**src/rtl/hdmi_lock_ctrl_pkg.sv**
```systemverilog
// Shared definitions for the HDMI lock sequencer: state codes, sync-word
// field positions and channel count.
package hdmi_pkg;

  localparam int NCHAN          = 3;
  localparam int SYNC_W         = 5;
  localparam int SYNC_VALID_BIT = 4;
  localparam int SYNC_LOC_MSB   = 3;
  localparam int LOC_W          = SYNC_LOC_MSB + 1;

  typedef enum logic [2:0] {
    S_RESET   = 3'd0,
    S_SEARCH  = 3'd1,
    S_VERIFY  = 3'd2,
    S_LOCKED  = 3'd3,
    S_BACKOFF = 3'd4
  } state_t;

  function automatic int max_of(input int a, input int b);
    return (a > b) ? a : b;
  endfunction

endpackage

```
**src/rtl/hdmi_lock_ctrl_if.sv**
```systemverilog
// Bundle between the lock sequencer, the three TMDS aligners and the decoder.
// master = sequencer side, slave = aligner/decoder side.
interface hdmi_lock_ctrl_if;
  import hdmi_pkg::*;

  logic [NCHAN*SYNC_W-1:0] i_sync;
  logic [NCHAN-1:0]        o_chan_reset;
  logic                    o_locked;
  logic [2:0]              o_state;
  logic [NCHAN*LOC_W-1:0]  o_locs;
  logic [7:0]              o_retries;
  logic [15:0]             o_loss_count;

  modport master (
    input  i_sync,
    output o_chan_reset, o_locked, o_state, o_locs, o_retries, o_loss_count
  );

  modport slave (
    output i_sync,
    input  o_chan_reset, o_locked, o_state, o_locs, o_retries, o_loss_count
  );

endinterface

```
**src/rtl/hdmi_lock_ctrl_satcounter.sv**
```systemverilog
// Saturating up-counter with synchronous reset and clear; holds at all-ones.
module satcounter #(
  parameter int WIDTH = 8
) (
  input  logic             i_clk,
  input  logic             i_reset,
  input  logic             i_clear,
  input  logic             i_inc,
  output logic [WIDTH-1:0] o_count
);

  always_ff @(posedge i_clk) begin
    if (i_reset || i_clear)
      o_count <= '0;
    else if (i_inc && (o_count != {WIDTH{1'b1}}))
      o_count <= o_count + WIDTH'(1);
  end

endmodule

```
**src/rtl/hdmi_lock_ctrl.sv**
```systemverilog
// HDMI pixel-sync lock sequencer: resets the three aligners, searches, verifies and holds lock.
// Define HDMI_LOCK_STATS_EN to build the lock-loss event counter (otherwise o_loss_count is 0).
//
// state     | meaning
// S_RESET   | aligner resets held high for RESET_CYCLES
// S_SEARCH  | waiting for all three channels to report sync
// S_VERIFY  | locations must stay valid and unchanged for the verify window
// S_LOCKED  | link locked; tolerate short invalid bursts
// S_BACKOFF | failed attempt, wait before retrying
module hdmi_lock_ctrl
  import hdmi_pkg::*;
#(
  parameter int RESET_CYCLES = 16,
  parameter int LGTIMEOUT    = 20,
  parameter int LGVERIFY     = 16,
  parameter int LGBACKOFF    = 12,
  parameter int LOSS_GRACE   = 8
) (
  input  logic            i_clk,
  input  logic            i_reset,
  hdmi_lock_ctrl_if.master bus
);

  localparam int TW = max_of(max_of(LGTIMEOUT, LGVERIFY), max_of(LGBACKOFF, 8));

  localparam logic [TW-1:0] RESET_LAST  = TW'(RESET_CYCLES - 1);
  localparam logic [TW-1:0] TIMEOUT_MAX = TW'((64'd1 << LGTIMEOUT) - 64'd1);
  localparam logic [TW-1:0] VERIFY_MAX  = TW'((64'd1 << LGVERIFY) - 64'd1);
  localparam logic [TW-1:0] BACKOFF_MAX = TW'((64'd1 << LGBACKOFF) - 64'd1);
  localparam logic [7:0]    GRACE_MAX   = 8'(LOSS_GRACE);

  state_t                 state_q;
  logic [TW-1:0]          timer_q;
  logic [NCHAN-1:0]       chan_reset_q;
  logic                   locked_q;
  logic [NCHAN*LOC_W-1:0] locs_q;
  logic [7:0]             grace_q;

  logic [NCHAN-1:0]       valid;
  logic [NCHAN*LOC_W-1:0] locs_in;
  logic [NCHAN-1:0]       loc_diff;
  logic                   all_valid;
  logic                   verify_fail;
  logic                   lock_mismatch;
  logic                   retry_inc;
  logic                   loss_event;

  always_comb begin
    valid    = '0;
    locs_in  = '0;
    loc_diff = '0;
    for (int c = 0; c < NCHAN; c++) begin
      valid[c]                    = bus.i_sync[c*SYNC_W + SYNC_VALID_BIT];
      locs_in[c*LOC_W +: LOC_W]   = bus.i_sync[c*SYNC_W +: LOC_W];
      loc_diff[c]                 = (bus.i_sync[c*SYNC_W +: LOC_W] != locs_q[c*LOC_W +: LOC_W]);
    end
  end

  assign all_valid     = &valid;
  assign verify_fail   = !all_valid || (|loc_diff);
  // In lock, a moved location only counts when that channel claims sync.
  assign lock_mismatch = |(valid & loc_diff);

  assign retry_inc  = ((state_q == S_SEARCH) && !all_valid && (timer_q == TIMEOUT_MAX))
                   || ((state_q == S_VERIFY) && verify_fail);
  assign loss_event = (state_q == S_LOCKED) && (lock_mismatch || (grace_q == GRACE_MAX));

  always_ff @(posedge i_clk) begin
    if (i_reset) begin
      state_q      <= S_RESET;
      timer_q      <= '0;
      chan_reset_q <= {NCHAN{1'b1}};
      locked_q     <= 1'b0;
      locs_q       <= '0;
      grace_q      <= '0;
    end else begin
      case (state_q)
        S_RESET: begin
          chan_reset_q <= {NCHAN{1'b1}};
          locked_q     <= 1'b0;
          if (timer_q == RESET_LAST) begin
            state_q      <= S_SEARCH;
            timer_q      <= '0;
            chan_reset_q <= '0;
          end else begin
            timer_q <= timer_q + TW'(1);
          end
        end

        S_SEARCH: begin
          if (all_valid) begin
            locs_q  <= locs_in;
            timer_q <= '0;
            state_q <= S_VERIFY;
          end else if (timer_q == TIMEOUT_MAX) begin
            timer_q <= '0;
            state_q <= S_BACKOFF;
          end else begin
            timer_q <= timer_q + TW'(1);
          end
        end

        S_VERIFY: begin
          if (verify_fail) begin
            timer_q <= '0;
            state_q <= S_BACKOFF;
          end else if (timer_q == VERIFY_MAX) begin
            timer_q  <= '0;
            grace_q  <= '0;
            locked_q <= 1'b1;
            state_q  <= S_LOCKED;
          end else begin
            timer_q <= timer_q + TW'(1);
          end
        end

        S_LOCKED: begin
          if (loss_event) begin
            locked_q     <= 1'b0;
            chan_reset_q <= {NCHAN{1'b1}};
            timer_q      <= '0;
            grace_q      <= '0;
            state_q      <= S_RESET;
          end else if (all_valid) begin
            grace_q <= '0;
          end else begin
            grace_q <= grace_q + 8'd1;
          end
        end

        S_BACKOFF: begin
          if (timer_q == BACKOFF_MAX) begin
            timer_q      <= '0;
            chan_reset_q <= {NCHAN{1'b1}};
            state_q      <= S_RESET;
          end else begin
            timer_q <= timer_q + TW'(1);
          end
        end

        default: begin
          state_q      <= S_RESET;
          timer_q      <= '0;
          chan_reset_q <= {NCHAN{1'b1}};
          locked_q     <= 1'b0;
          grace_q      <= '0;
        end
      endcase
    end
  end

  satcounter #(.WIDTH(8)) u_retries (
    .i_clk   (i_clk),
    .i_reset (i_reset),
    .i_clear (1'b0),
    .i_inc   (retry_inc),
    .o_count (bus.o_retries)
  );

`ifdef HDMI_LOCK_STATS_EN
  satcounter #(.WIDTH(16)) u_loss_count (
    .i_clk   (i_clk),
    .i_reset (i_reset),
    .i_clear (1'b0),
    .i_inc   (loss_event),
    .o_count (bus.o_loss_count)
  );
`else
  assign bus.o_loss_count = 16'h0;
`endif

  assign bus.o_chan_reset = chan_reset_q;
  assign bus.o_locked     = locked_q;
  assign bus.o_state      = state_q;
  assign bus.o_locs       = locs_q;

endmodule
```
**src/flat_wrapper.sv**
```systemverilog
// flat-port wrapper written by rule: the top's interface ports become plain ports
module hdmi_lock_ctrl_flat import hdmi_pkg::*;
#(
  parameter int RESET_CYCLES = 16,
  parameter int LGTIMEOUT    = 20,
  parameter int LGVERIFY     = 16,
  parameter int LGBACKOFF    = 12,
  parameter int LOSS_GRACE   = 8
)
  (i_clk, i_reset, bus_i_sync, bus_o_chan_reset, bus_o_locked, bus_o_state, bus_o_locs, bus_o_retries, bus_o_loss_count);
  hdmi_lock_ctrl_if bus_i ();
  input  logic i_clk;
  input  logic i_reset;
  input wire logic [$bits(bus_i.i_sync)-1:0] bus_i_sync;
  output wire logic [$bits(bus_i.o_chan_reset)-1:0] bus_o_chan_reset;
  output wire logic [$bits(bus_i.o_locked)-1:0] bus_o_locked;
  output wire logic [$bits(bus_i.o_state)-1:0] bus_o_state;
  output wire logic [$bits(bus_i.o_locs)-1:0] bus_o_locs;
  output wire logic [$bits(bus_i.o_retries)-1:0] bus_o_retries;
  output wire logic [$bits(bus_i.o_loss_count)-1:0] bus_o_loss_count;
  assign bus_i.i_sync = bus_i_sync;
  assign bus_o_chan_reset = bus_i.o_chan_reset;
  assign bus_o_locked = bus_i.o_locked;
  assign bus_o_state = bus_i.o_state;
  assign bus_o_locs = bus_i.o_locs;
  assign bus_o_retries = bus_i.o_retries;
  assign bus_o_loss_count = bus_i.o_loss_count;
  hdmi_lock_ctrl #(.RESET_CYCLES(RESET_CYCLES), .LGTIMEOUT(LGTIMEOUT), .LGVERIFY(LGVERIFY), .LGBACKOFF(LGBACKOFF), .LOSS_GRACE(LOSS_GRACE)) u_core (.i_clk(i_clk), .i_reset(i_reset), .bus(bus_i));
endmodule
```
**config.mk**
```make
export PLATFORM = ihp-sg13g2
export DESIGN_NAME = hdmi_lock_ctrl_flat
export DESIGN_NICKNAME = d
export VERILOG_FILES = /design/src/rtl/hdmi_lock_ctrl_pkg.sv /design/src/rtl/hdmi_lock_ctrl_if.sv /design/src/rtl/hdmi_lock_ctrl_satcounter.sv /design/src/rtl/hdmi_lock_ctrl.sv /design/src/flat_wrapper.sv
export SDC_FILE = /design/constraint.sdc
export NUM_CORES = 1
export LEC_CHECK = 0
export ABC_AREA = 1
export ABC_CLOCK_PERIOD_IN_PS = 2600
export BUFFER_PORTS_ARGS = -buffer_cell sg13g2_buf_2
export CAP_MARGIN = 30
export CORE_ASPECT_RATIO = 1.2
export CORE_UTILIZATION = 45
export CTS_CLUSTER_DIAMETER = 120
export DETAILED_ROUTE_END_ITERATION = 6
export PLACE_DENSITY = 0.66
export SYNTH_ARGS = -nofsm -noshare
export SYNTH_HDL_FRONTEND = slang
export SYNTH_SLANG_ARGS = --single-unit
```
**constraint.sdc**
```tcl
create_clock -name i_clk -period 2.6 [get_ports i_clk]
set_input_delay 0.26 -clock i_clk [delete_from_list [all_inputs] [get_ports i_clk]]
set_output_delay 0.26 -clock i_clk [all_outputs]
set_load 0.02 [all_outputs]
```
; After elaboration in Yosys (flattened, before gate mapping)
; Index checks and enable logic that the tools add are counted.
[op_classes]
eq_ne = 20
n_mux = 29
addsub = 3
bitwise = 4
n_reduce_logical = 21
[op_table]
columns = op, count
row1 = two-way mux 20 bit, 7
row2 = case mux 20 bit (5 select lines), 1
row3 = two-way mux 8 bit, 4
row4 = two-way mux 3 bit, 10
row5 = case mux 8 bit (3 select lines), 1
row6 = adder 20 x 1 -> 20 bit (second input constant), 1
row7 = == test 20 x 12 -> 1 bit (second input constant), 1
row8 = == test 20 x 16 -> 1 bit (second input constant), 1
row9 = == test 20 bit (second input constant), 1
row10 = == test 20 x 4 -> 1 bit (second input constant), 1
row11 = adder 8 x 1 -> 8 bit (second input constant), 2
row12 = case mux 3 bit (5 select lines), 1
row13 = != test 4 bit, 3
row14 = case mux 3 bit (4 select lines), 1
row15 = AND reduction 3 bit, 3
row16 = OR reduction 3 bit, 3
row17 = == test 8 x 4 -> 1 bit (second input constant), 1
row18 = != test 8 bit (second input constant), 1
row19 = AND reduction 4 bit, 2
row20 = == test 3 x 2 -> 1 bit (second input constant), 2
row21 = != test 2 x 1 -> 1 bit (second input constant), 3
row22 = != test 3 x 2 -> 1 bit (second input constant), 2
row23 = logical AND 1 bit, 5
row24 = AND reduction 5 bit, 1
row25 = 11 further kinds, 19
[word_totals]
out_inout_bits = 43
register_bits = 55
inputBits = 17

; Depth between registers and ports, before layout
; Gate-level depths: netlist of run 1.
[logic_depth]
depth_word = 7
mapped_depth = 14
ltp_nobuf = 13

; By module
; Synthesis of run 1 repeated with hierarchy kept, for this count alone.
[hier_totals]
cells_unflattened = 414
hier_area_um2 = 5662.7
[modules_own_cells]
columns = mod, seq_area_each_um2, area_per_inst_um2, cells_each, instances
row1 = hdmi_lock_ctrl, 2204.5, 4849.9, 356, 1
row2 = satcounter, 391.9, 812.9, 58, 1

; Least setup slack after synthesis of run 1
; No wires, ideal clock.
[synth_path]
path_type = reg2reg
from = register u_core.locs_q[5] (netlist: u_core.bus.o_locs[5])
to = register u_core.grace_q[2]
setup_time_ns = 0.131
synth_period_minus_slack_ns = 1.393
t_arrival_ns = 1.262
n_path_buf = 1
path_stages_with_launch = 12
slack_ns = 1.207
path_cell_list = dfrbpq_1 > xnor2_1 > nand2_1 > nor3_1 > nor2_1 > nor2_1 > nor2b_1 > buf_8 > inv_2 > nor2_1 > o21ai_1 > nor3_1
[synth_via]
elab_chain_cells = 7
elab_cells_between_ends = 11
classes_between = 2 x eq/ne / 2 x mux / 1 x bitwise / 6 x reduce/logical
[synth_lines]
columns = element, line
row1 = start: declaration, hdmi_lock_ctrl.sv:36  ; logic [NCHAN*LOC_W-1:0] locs_q;
row2 = start signal: assignment, hdmi_lock_ctrl.sv:92  ; locs_q <= locs_in;
row3 = != test 4 bit *, hdmi_lock_ctrl.sv:55  ; loc_diff[c] = (bus.i_sync[c*SYNC_W +: LOC_W] != locs_q[c*LOC_W +: LOC_W]);
row4 = AND 3 bit, hdmi_lock_ctrl.sv:62  ; assign lock_mismatch = |(valid & loc_diff);
row5 = OR reduction 3 bit, hdmi_lock_ctrl.sv:62
row6 = logical OR 1 bit, hdmi_lock_ctrl.sv:66  ; assign loss_event = (state_q == S_LOCKED) && (lock_mismatch || (grace_q == GRACE_MAX));
row7 = logical AND 1 bit, hdmi_lock_ctrl.sv:66
row8 = two-way mux 8 bit, hdmi_lock_ctrl.sv:118  ; if (loss_event) begin
row9 = case mux 8 bit (3 select lines), hdmi_lock_ctrl.sv:77  ; case (state_q)
row10 = end signal: assignment, hdmi_lock_ctrl.sv:127  ; grace_q <= grace_q + 8'd1;
row11 = end: declaration, hdmi_lock_ctrl.sv:37  ; logic [7:0] grace_q;
; Every way passes the cells marked *; elsewhere a longest branch is shown, timed or not.
; A chain may end at the register's enable or synchronous reset.

; Worst setup path in the final report of run 1
[layout_path]
from = register u_core.timer_q[1]
to = register u_core.grace_q[2]
[layout_via]
elab_chain_cells = 3
[layout_lines]
columns = element, line
row1 = start: declaration, hdmi_lock_ctrl.sv:33  ; logic [TW-1:0] timer_q;
row2 = start signal: assignment, hdmi_lock_ctrl.sv:86  ; timer_q <= timer_q + TW'(1);
row3 = start signal: assignment, hdmi_lock_ctrl.sv:99  ; timer_q <= timer_q + TW'(1);
row4 = start signal: assignment, hdmi_lock_ctrl.sv:113  ; timer_q <= timer_q + TW'(1);
row5 = == test 20 x 16 -> 1 bit, hdmi_lock_ctrl.sv:107  ; end else if (timer_q == VERIFY_MAX) begin
row6 = != test 2 bit (no source line), --
row7 = AND reduction 3 bit (no source line), --
; No other way between the ends.

==> metrics.md, run 1 <==
| Metric | Value |
|---|---|
| RSZ-0062 raised after global routing | false |
| Num rows | 31 |
| Die W | 136 µm |
| CP top delay family | simple AND/OR/NAND/NOR gates |
| HPWL after detailed placement | 8.10 mm |
| GRT Total Usage | 0.0658 |
| CP Capture Type | flip-flop |
| Slew @ Worst Pin | 0.390 ns |
| P&R area growth vs syn | 16.2% |
| Root Driver | buf_4 |
| Top cells by count, synth | 61 x inv_1, 53 x dfrbpq_1, 46 x nor2_1 |
| Final period util | 0.669 |
| Htree depth | 3 |
| Placer Congestion | 0.527 |
| Vias in the first global route | 2673 |
| Vias per inst | 5.15 |
| Final setup violation count | 0 |
| Synth Flop Type | dfrbpq_1 |
| Total power | 0.00189 W |
| CP bufs+invs | 3 |
| Clock latency on the worst-skew pair | 0.23 ns |
| CTS Sinks | 53 |
| IO buf count | 43 |
| Register area share after synthesis | 0.468 |
| Largest fanout on the critical path | 6 |
| DR vias | 2639 |
| PostCTS Resize Cnt | 0 |
| Synthesized area | 5540 µm² |
| CTS buffer count | 9 |
| R2R depth | 12 |
| Critical path type | reg -> reg |
| Largest net degree at the start of global routing | 9 |
| Share of layout cells above drive strength 1 | 0.129 |
| Pre-antenna DRT Iters | 4 |
| Worst path cell trace | nand2_2 > nor3_2 > inv_2 > nor4_2 > inv_1 > nor2_2 > nand3_1 > nand2_2 > nand2_2 > buf_1 > o21ai_1 > nor3_1 |
| Top-count cell post-synth | inv_1 |
| Worst clock skew | 0.00684 ns |
| Status | completed |
| Antenna Cells | 0 |
| PwrDens | 293 nW/µm² |
| DRC errors left | 0 |
| Slowest stage delay, CP | 0.22 ns |
| Initial DRC count | 156 |
| TritonCTS clock tree | done |
| Clk slew on worst S/H paths | 0.05 ns |
| Die Area | 21300 µm² |
| Grt ovf | 0 |
| Warnings, synthesis | 1 |
| Critical Path Source Type | flip-flop |
| Post-Syn Area per Cell | 13.7 µm² |
| Routed WL | 9.75 mm |
| Initial antenna violation count | 0 |
| Fillers | 710 |
| Starting density of the core | 0.469 |
| #FFs+latches synth | 53 |
| WP data required | 2.71 ns |
| Largest vdd supply drop | 0.00383 V |
| Max clock buf depth | 2 |
| Max-Cap Viols | 0 |
| Min Hold Slack | 0.201 ns |
| Leak | 349 nW |
| Core area | 11800 µm² |
| CP max stage cell | dfrbpq_1 |
| Setup TNS | 0 ns |
| Hold Path Depth | 3 |
| Tmin final | 1.74 ns |
| Class of the worst hold path | in -> reg |
| FMAX | 575 MHz |
| Post-CTS Hold Buffers | 0 |
| DRT antenna net count | 0 |
| Crit-path most repeated cell | nand2_2 |
| Mapped Cells | 405 |
| Global-route wire length before repair | 16.0 mm |
| Worst endpoint data arrival time | 1.85 ns |
| Max-fanout violation count | 0 |
| Final Hold Fails | 0 |
| Yosys cell types | 32 |
| Synth area leader | dfrbpq_1 |
| Die Ht | 157 µm |
| Number of I/O pins | 60 |
| Slew HR | 0.845 |
| WP depth | 12 |
| Top cells by area, synth | dfrbpq_1 47%, a21oi_1 6.2%, nor2_1 6.0%, inv_1 6.0%, nand2_1 5.8% |
| Top-area cell type share of the netlist area | 0.468 |
| # Taps | 0 |
| Number of nets in the layout | 528 |
| Setup bufs post-CTS | 0 |
| Slew Viols, Final | 0 |
| Average wire per standard cell | 19.0 µm |
## registers in the layout, indices dropped and copies added, names as in the netlist
register / flops
u_core.bus.o_locked: 1
u_core.bus.o_chan_reset: 1
u_core.bus.o_state: 3
u_core.bus.o_locs: 12
u_core.timer_q: 20
u_core.grace_q: 8
u_core.u_retries.o_count: 8
## routing by layer
layer / GRT usage / wire [µm]
Metal5: 0 / 0
Metal2: 0.173 / 5350
Metal4: 0.000865 / 270
Metal3: 0.0974 / 4130
## cells by family (layout without fill, tap and decap cells)
family / count (synthesis) / in the layout / synth area share
and+or+nand+nor: 171 / 171 / 0.263
buffers and inverters: 92 / 132 / 0.103
DFF: 53 / 53 / 0.468
other: 2 / 69 / 0.00262
xor gates and xnor gates: 17 / 17 / 0.0445
AOI/OAI and AO/OA: 70 / 70 / 0.118
## worst reg2reg max path, delay by kind of cell, from the launching register on
family / cells / stage delay, ns
buffers and inverters: 3 / 0.29
and+or+nand+nor: 8 / 0.94
DFF: 1 / 0.22
AOI/OAI and AO/OA: 1 / 0.19
## final cells by class
class                   count  area (µm²)  share of cell area
flip-flops and latches     53        2600               0.403
multi-input cells         258        2360               0.366
clock buffers               9         131              0.0203
tie cells                  69         501              0.0777
repair buffers             56         484              0.0752
inverters                  64         354              0.0549
clock inverters             3        16.3             0.00254
## worst paths after layout
path	endpoint	from	slack, ns
worst max-delay path	u_core.grace_q[2]$_SDFFE_PP0P_	u_core.timer_q[1]$_SDFFE_PP0P_	0.86
worst min-delay path	u_core.bus.o_locs[4]$_SDFFE_PP0P_	bus_i_sync[5]	0.20
worst max register to register	u_core.grace_q[2]$_SDFFE_PP0P_	u_core.timer_q[1]$_SDFFE_PP0P_	0.86
worst min register to register	u_core.grace_q[5]$_SDFFE_PP0P_	u_core.grace_q[5]$_SDFFE_PP0P_	0.31
## stage by stage
stage,worst slack [ns],std cells,utilization,area [µm²]
floorplan,1.21,472,-,6030
global route,0.662,512,0.545,6440
detailed placement,0.773,500,0.533,6290
global placement,0.841,500,0.533,6290
CTS,0.845,512,0.545,6440
finish,0.861,512,0.545,6440
## placed cells by master (no fill, tap or decap), drive strengths merged
master / n
nor2: 48
or2: 1
inv: 67
nor2b: 7
and4: 1
nor4: 7
a21o: 1
dfrbpq: 53
a21oi: 38
nand2: 50
a221oi: 2
nand2b: 2
tiehi: 53
xor2: 10
nand3: 16
and3: 1
nand3b: 1
nor3: 30
nand4: 4
and2: 3
o21ai: 26
a22oi: 3
buf: 65
tielo: 16
xnor2: 7
## power by group
part           total, W  switching (W)  internal (W)
Sequential      0.00120      0.0000317       0.00117
Clock          0.000301       0.000169      0.000131
Combinational  0.000385       0.000244      0.000141
(Power assumes the default switching activity.)
==> run 2, diff against run 1 <==
Settings changed: ABC_CLOCK_PERIOD_IN_PS 2600 to 1650.
Clock period 2.6 ns to 1.65 ns, I/O delays scaled along.
==> run 2 against run 1 <==
- worst hold slack got worse by 0.12 ns
- via count increased by 7.1%
- final cell count increased by 5.9%
- register-to-register slack got worse by 0.78 ns
- sequential power increased by 58%
- sequential share of layout area decreased by 1.6 points
- maximum frequency increased by 10%
- global-route usage increased by 0.18 points
- die area unchanged
- critical endpoint is now u_core.bus.o_state[1]$_SDFFE_PP0P_
==> metrics.md, run 2 (synthesis results as in run 1) <==
| Metric | Value |
|---|---|
| Global-route wire length before repair | 16.5 mm (+2.8%) |
| Fin area | 6760 µm² (+4.9%) |
| Placer Congestion | 0.532 (+0.95%) |
| Number of nets in the layout | 558 (+5.7%) |
| # Taps | 0 (unchanged) |
| Min Hold Slack | 0.0857 ns (-0.116 ns) |
| Status | completed |
| Die Ht | 157 µm (unchanged) |
| Post-CTS Hold Buffers | 0 (unchanged) |
| Final Hold Fails | 0 (unchanged) |
| Most common cell after layout, fill and taps aside | inv_1 |
| Largest net degree at the start of global routing | 9 (unchanged) |
| Slew @ Worst Pin | 0.295 ns (-0.0946 ns) |
| Max clock buf depth | 2 (unchanged) |
| Pre-antenna DRT Iters | 4 (unchanged) |
| Vias in the first global route | 2811 (+5.2%) |
| Antenna Cells | 0 (unchanged) |
| Htree depth | 3 (unchanged) |
| GRT Total Usage | 0.0675 (+0.00177) |
| Placed cells | 510 (+2.0%) |
| Slew Viols, Final | 0 (unchanged) |
| Share of layout cells above drive strength 1 | 0.173 (+0.0445) |
| Slew HR | 0.882 (+0.0377) |
| DRT antenna net count | 0 (unchanged) |
| CTS buffer count | 9 (unchanged) |
| Worst clock skew | 0.00540 ns (-0.00144 ns) |
| WP data required | 1.77 ns (-0.94 ns) |
| DRC errors left | 0 (unchanged) |
| IO buf count | 43 (unchanged) |
| Largest vdd supply drop | 0.00376 V (-1.9%) |
| HPWL after detailed placement | 8.22 mm (+1.5%) |
| Critical Path Source Type | flip-flop |
| DR vias | 2827 (+7.1%) |
| Fillers | 685 (-3.5%) |
| RSZ-0062 raised after global routing | true |
| Die W | 136 µm (unchanged) |
| Class of the worst hold path | in -> reg |
| Max-fanout violation count | 0 (unchanged) |
| P&R area growth vs syn | 21.9% |
| FMAX | 635 MHz (+10%) |
| Die Area | 21300 µm² (unchanged) |
| Largest Register | u_core.timer_q |
| Initial antenna violation count | 0 (unchanged) |
| Routed WL | 10.4 mm (+6.9%) |
| Worst endpoint data arrival time | 1.70 ns (-0.15 ns) |
| Final setup violation count | 0 (unchanged) |
| Leak | 338 nW (-3.1%) |
| Root Driver | buf_4 |
| Num rows | 31 (unchanged) |
| Final worst setup slack | 0.0758 ns (-0.785 ns) |
| Vias per inst | 5.22 (+1.2%) |
| Max-Cap Viols | 0 (unchanged) |
| Most frequent cells in the layout | 64 x inv_1, 53 x tiehi, 44 x buf_2, 43 x dfrbpq_1, 42 x nor2_1 |
| TritonCTS clock tree | done |
| Number of I/O pins | 60 (unchanged) |
| Clock latency on the worst-skew pair | 0.24 ns (about the same) |
| Setup TNS | 0 ns (unchanged) |
| Largest fanout on the critical path | 4 (-2) |
| Grt ovf | 0 (unchanged) |
| Dpl ws | 0.0628 ns (-0.710 ns) |
| Number of flip-flops in the largest register | 20 (unchanged) |
| Initial DRC count | 165 (+5.8%) |
| Average wire per standard cell | 19.2 µm (+1.0%) |
| CP Capture Type | flip-flop |
| Critical path type | reg -> reg |
| Tmin final | 1.57 ns (-0.165 ns) |
| Core area | 11800 µm² (unchanged) |
| Clk slew on worst S/H paths | 0.05 ns (about the same) |
| CTS Sinks | 53 (unchanged) |
| Final period util | 0.954 (+0.285) |
| PwrDens | 450 nW/µm² (+53%) |
| Starting density of the core | 0.469 (unchanged) |
| Finished Layout Cells | 542 (+5.9%) |
| Area of placed instances | 6370 µm² (+1.2%) |
-- run 2: path summary, 6_finish.rpt --
path	from	to	slack [ns]	depth (start not counted)
worst min-delay path	i_reset	u_core.u_retries.o_count[7]$_SDFFE_PP0P_	0.09	2
worst max-delay path	u_core.timer_q[10]$_SDFFE_PP0P_	u_core.bus.o_state[1]$_SDFFE_PP0P_	0.08	12
worst max register to register	u_core.timer_q[10]$_SDFFE_PP0P_	u_core.bus.o_state[1]$_SDFFE_PP0P_	0.08	12
worst min register to register	u_core.u_retries.o_count[3]$_SDFFE_PP0P_	u_core.u_retries.o_count[3]$_SDFFE_PP0P_	0.32	2
-- run 2: layout make-up --
class | count | area (µm²) | area share
clock buffers | 9 | 131 | 0.0193
inverters | 64 | 354 | 0.0524
multi-input cells | 258 | 2430 | 0.359
repair buffers | 86 | 711 | 0.105
flip-flops and latches | 53 | 2610 | 0.387
clock inverters | 3 | 16.3 | 0.00242
tie cells | 69 | 501 | 0.0741
-- run 2: through the flow --
step                       util  total power, W
after global routing      0.572         0.00319
after floorplan               -         0.00236
after detailed placement  0.539         0.00254
final                     0.572         0.00304
after CTS                 0.552         0.00302
after global placement    0.539         0.00253
-- run 2: timing repair --
action,4_1_cts,5_1_grt
setup endpoints to repair,0,27
gates resized for setup,0,28
setup buffers,0,20
-- run 2: worst max-delay path, cell delays in order (launching register included) --
cell and delay (ns):
dfrbpq_2 0.22, nand2_2 0.05, nor2_2 0.06, nand3_1 0.12
nor4_2 0.20, nand2_2 0.12, nor2_2 0.10, nand3_1 0.15
buf_1 0.11, nand2_2 0.03, nand3_1 0.13, nand2_1 0.06
nor2b_2 0.10
-- run 2: per-layer routing --
| layer | track usage | wire [µm] | part of all wire | vias up |
|---|---|---|---|---|
| Metal1 | - | - | - | 1538 |
| Metal2 | 0.171 | 5830 | 0.56 | 1237 |
| Metal3 | 0.105 | 4400 | 0.42 | 52 |
| Metal4 | 0.000216 | 192 | 0.018 | 0 |
| Metal5 | 0 | 0 | 0 | - |
-- run 2: report_power, final --
| group | internal, W | switching (W) | total [W] |
|---|---|---|---|
| Combinational | 0.000247 | 0.000402 | 0.000649 |
| Sequential | 0.00185 | 0.0000542 | 0.00190 |
| Clock | 0.000207 | 0.000279 | 0.000486 |
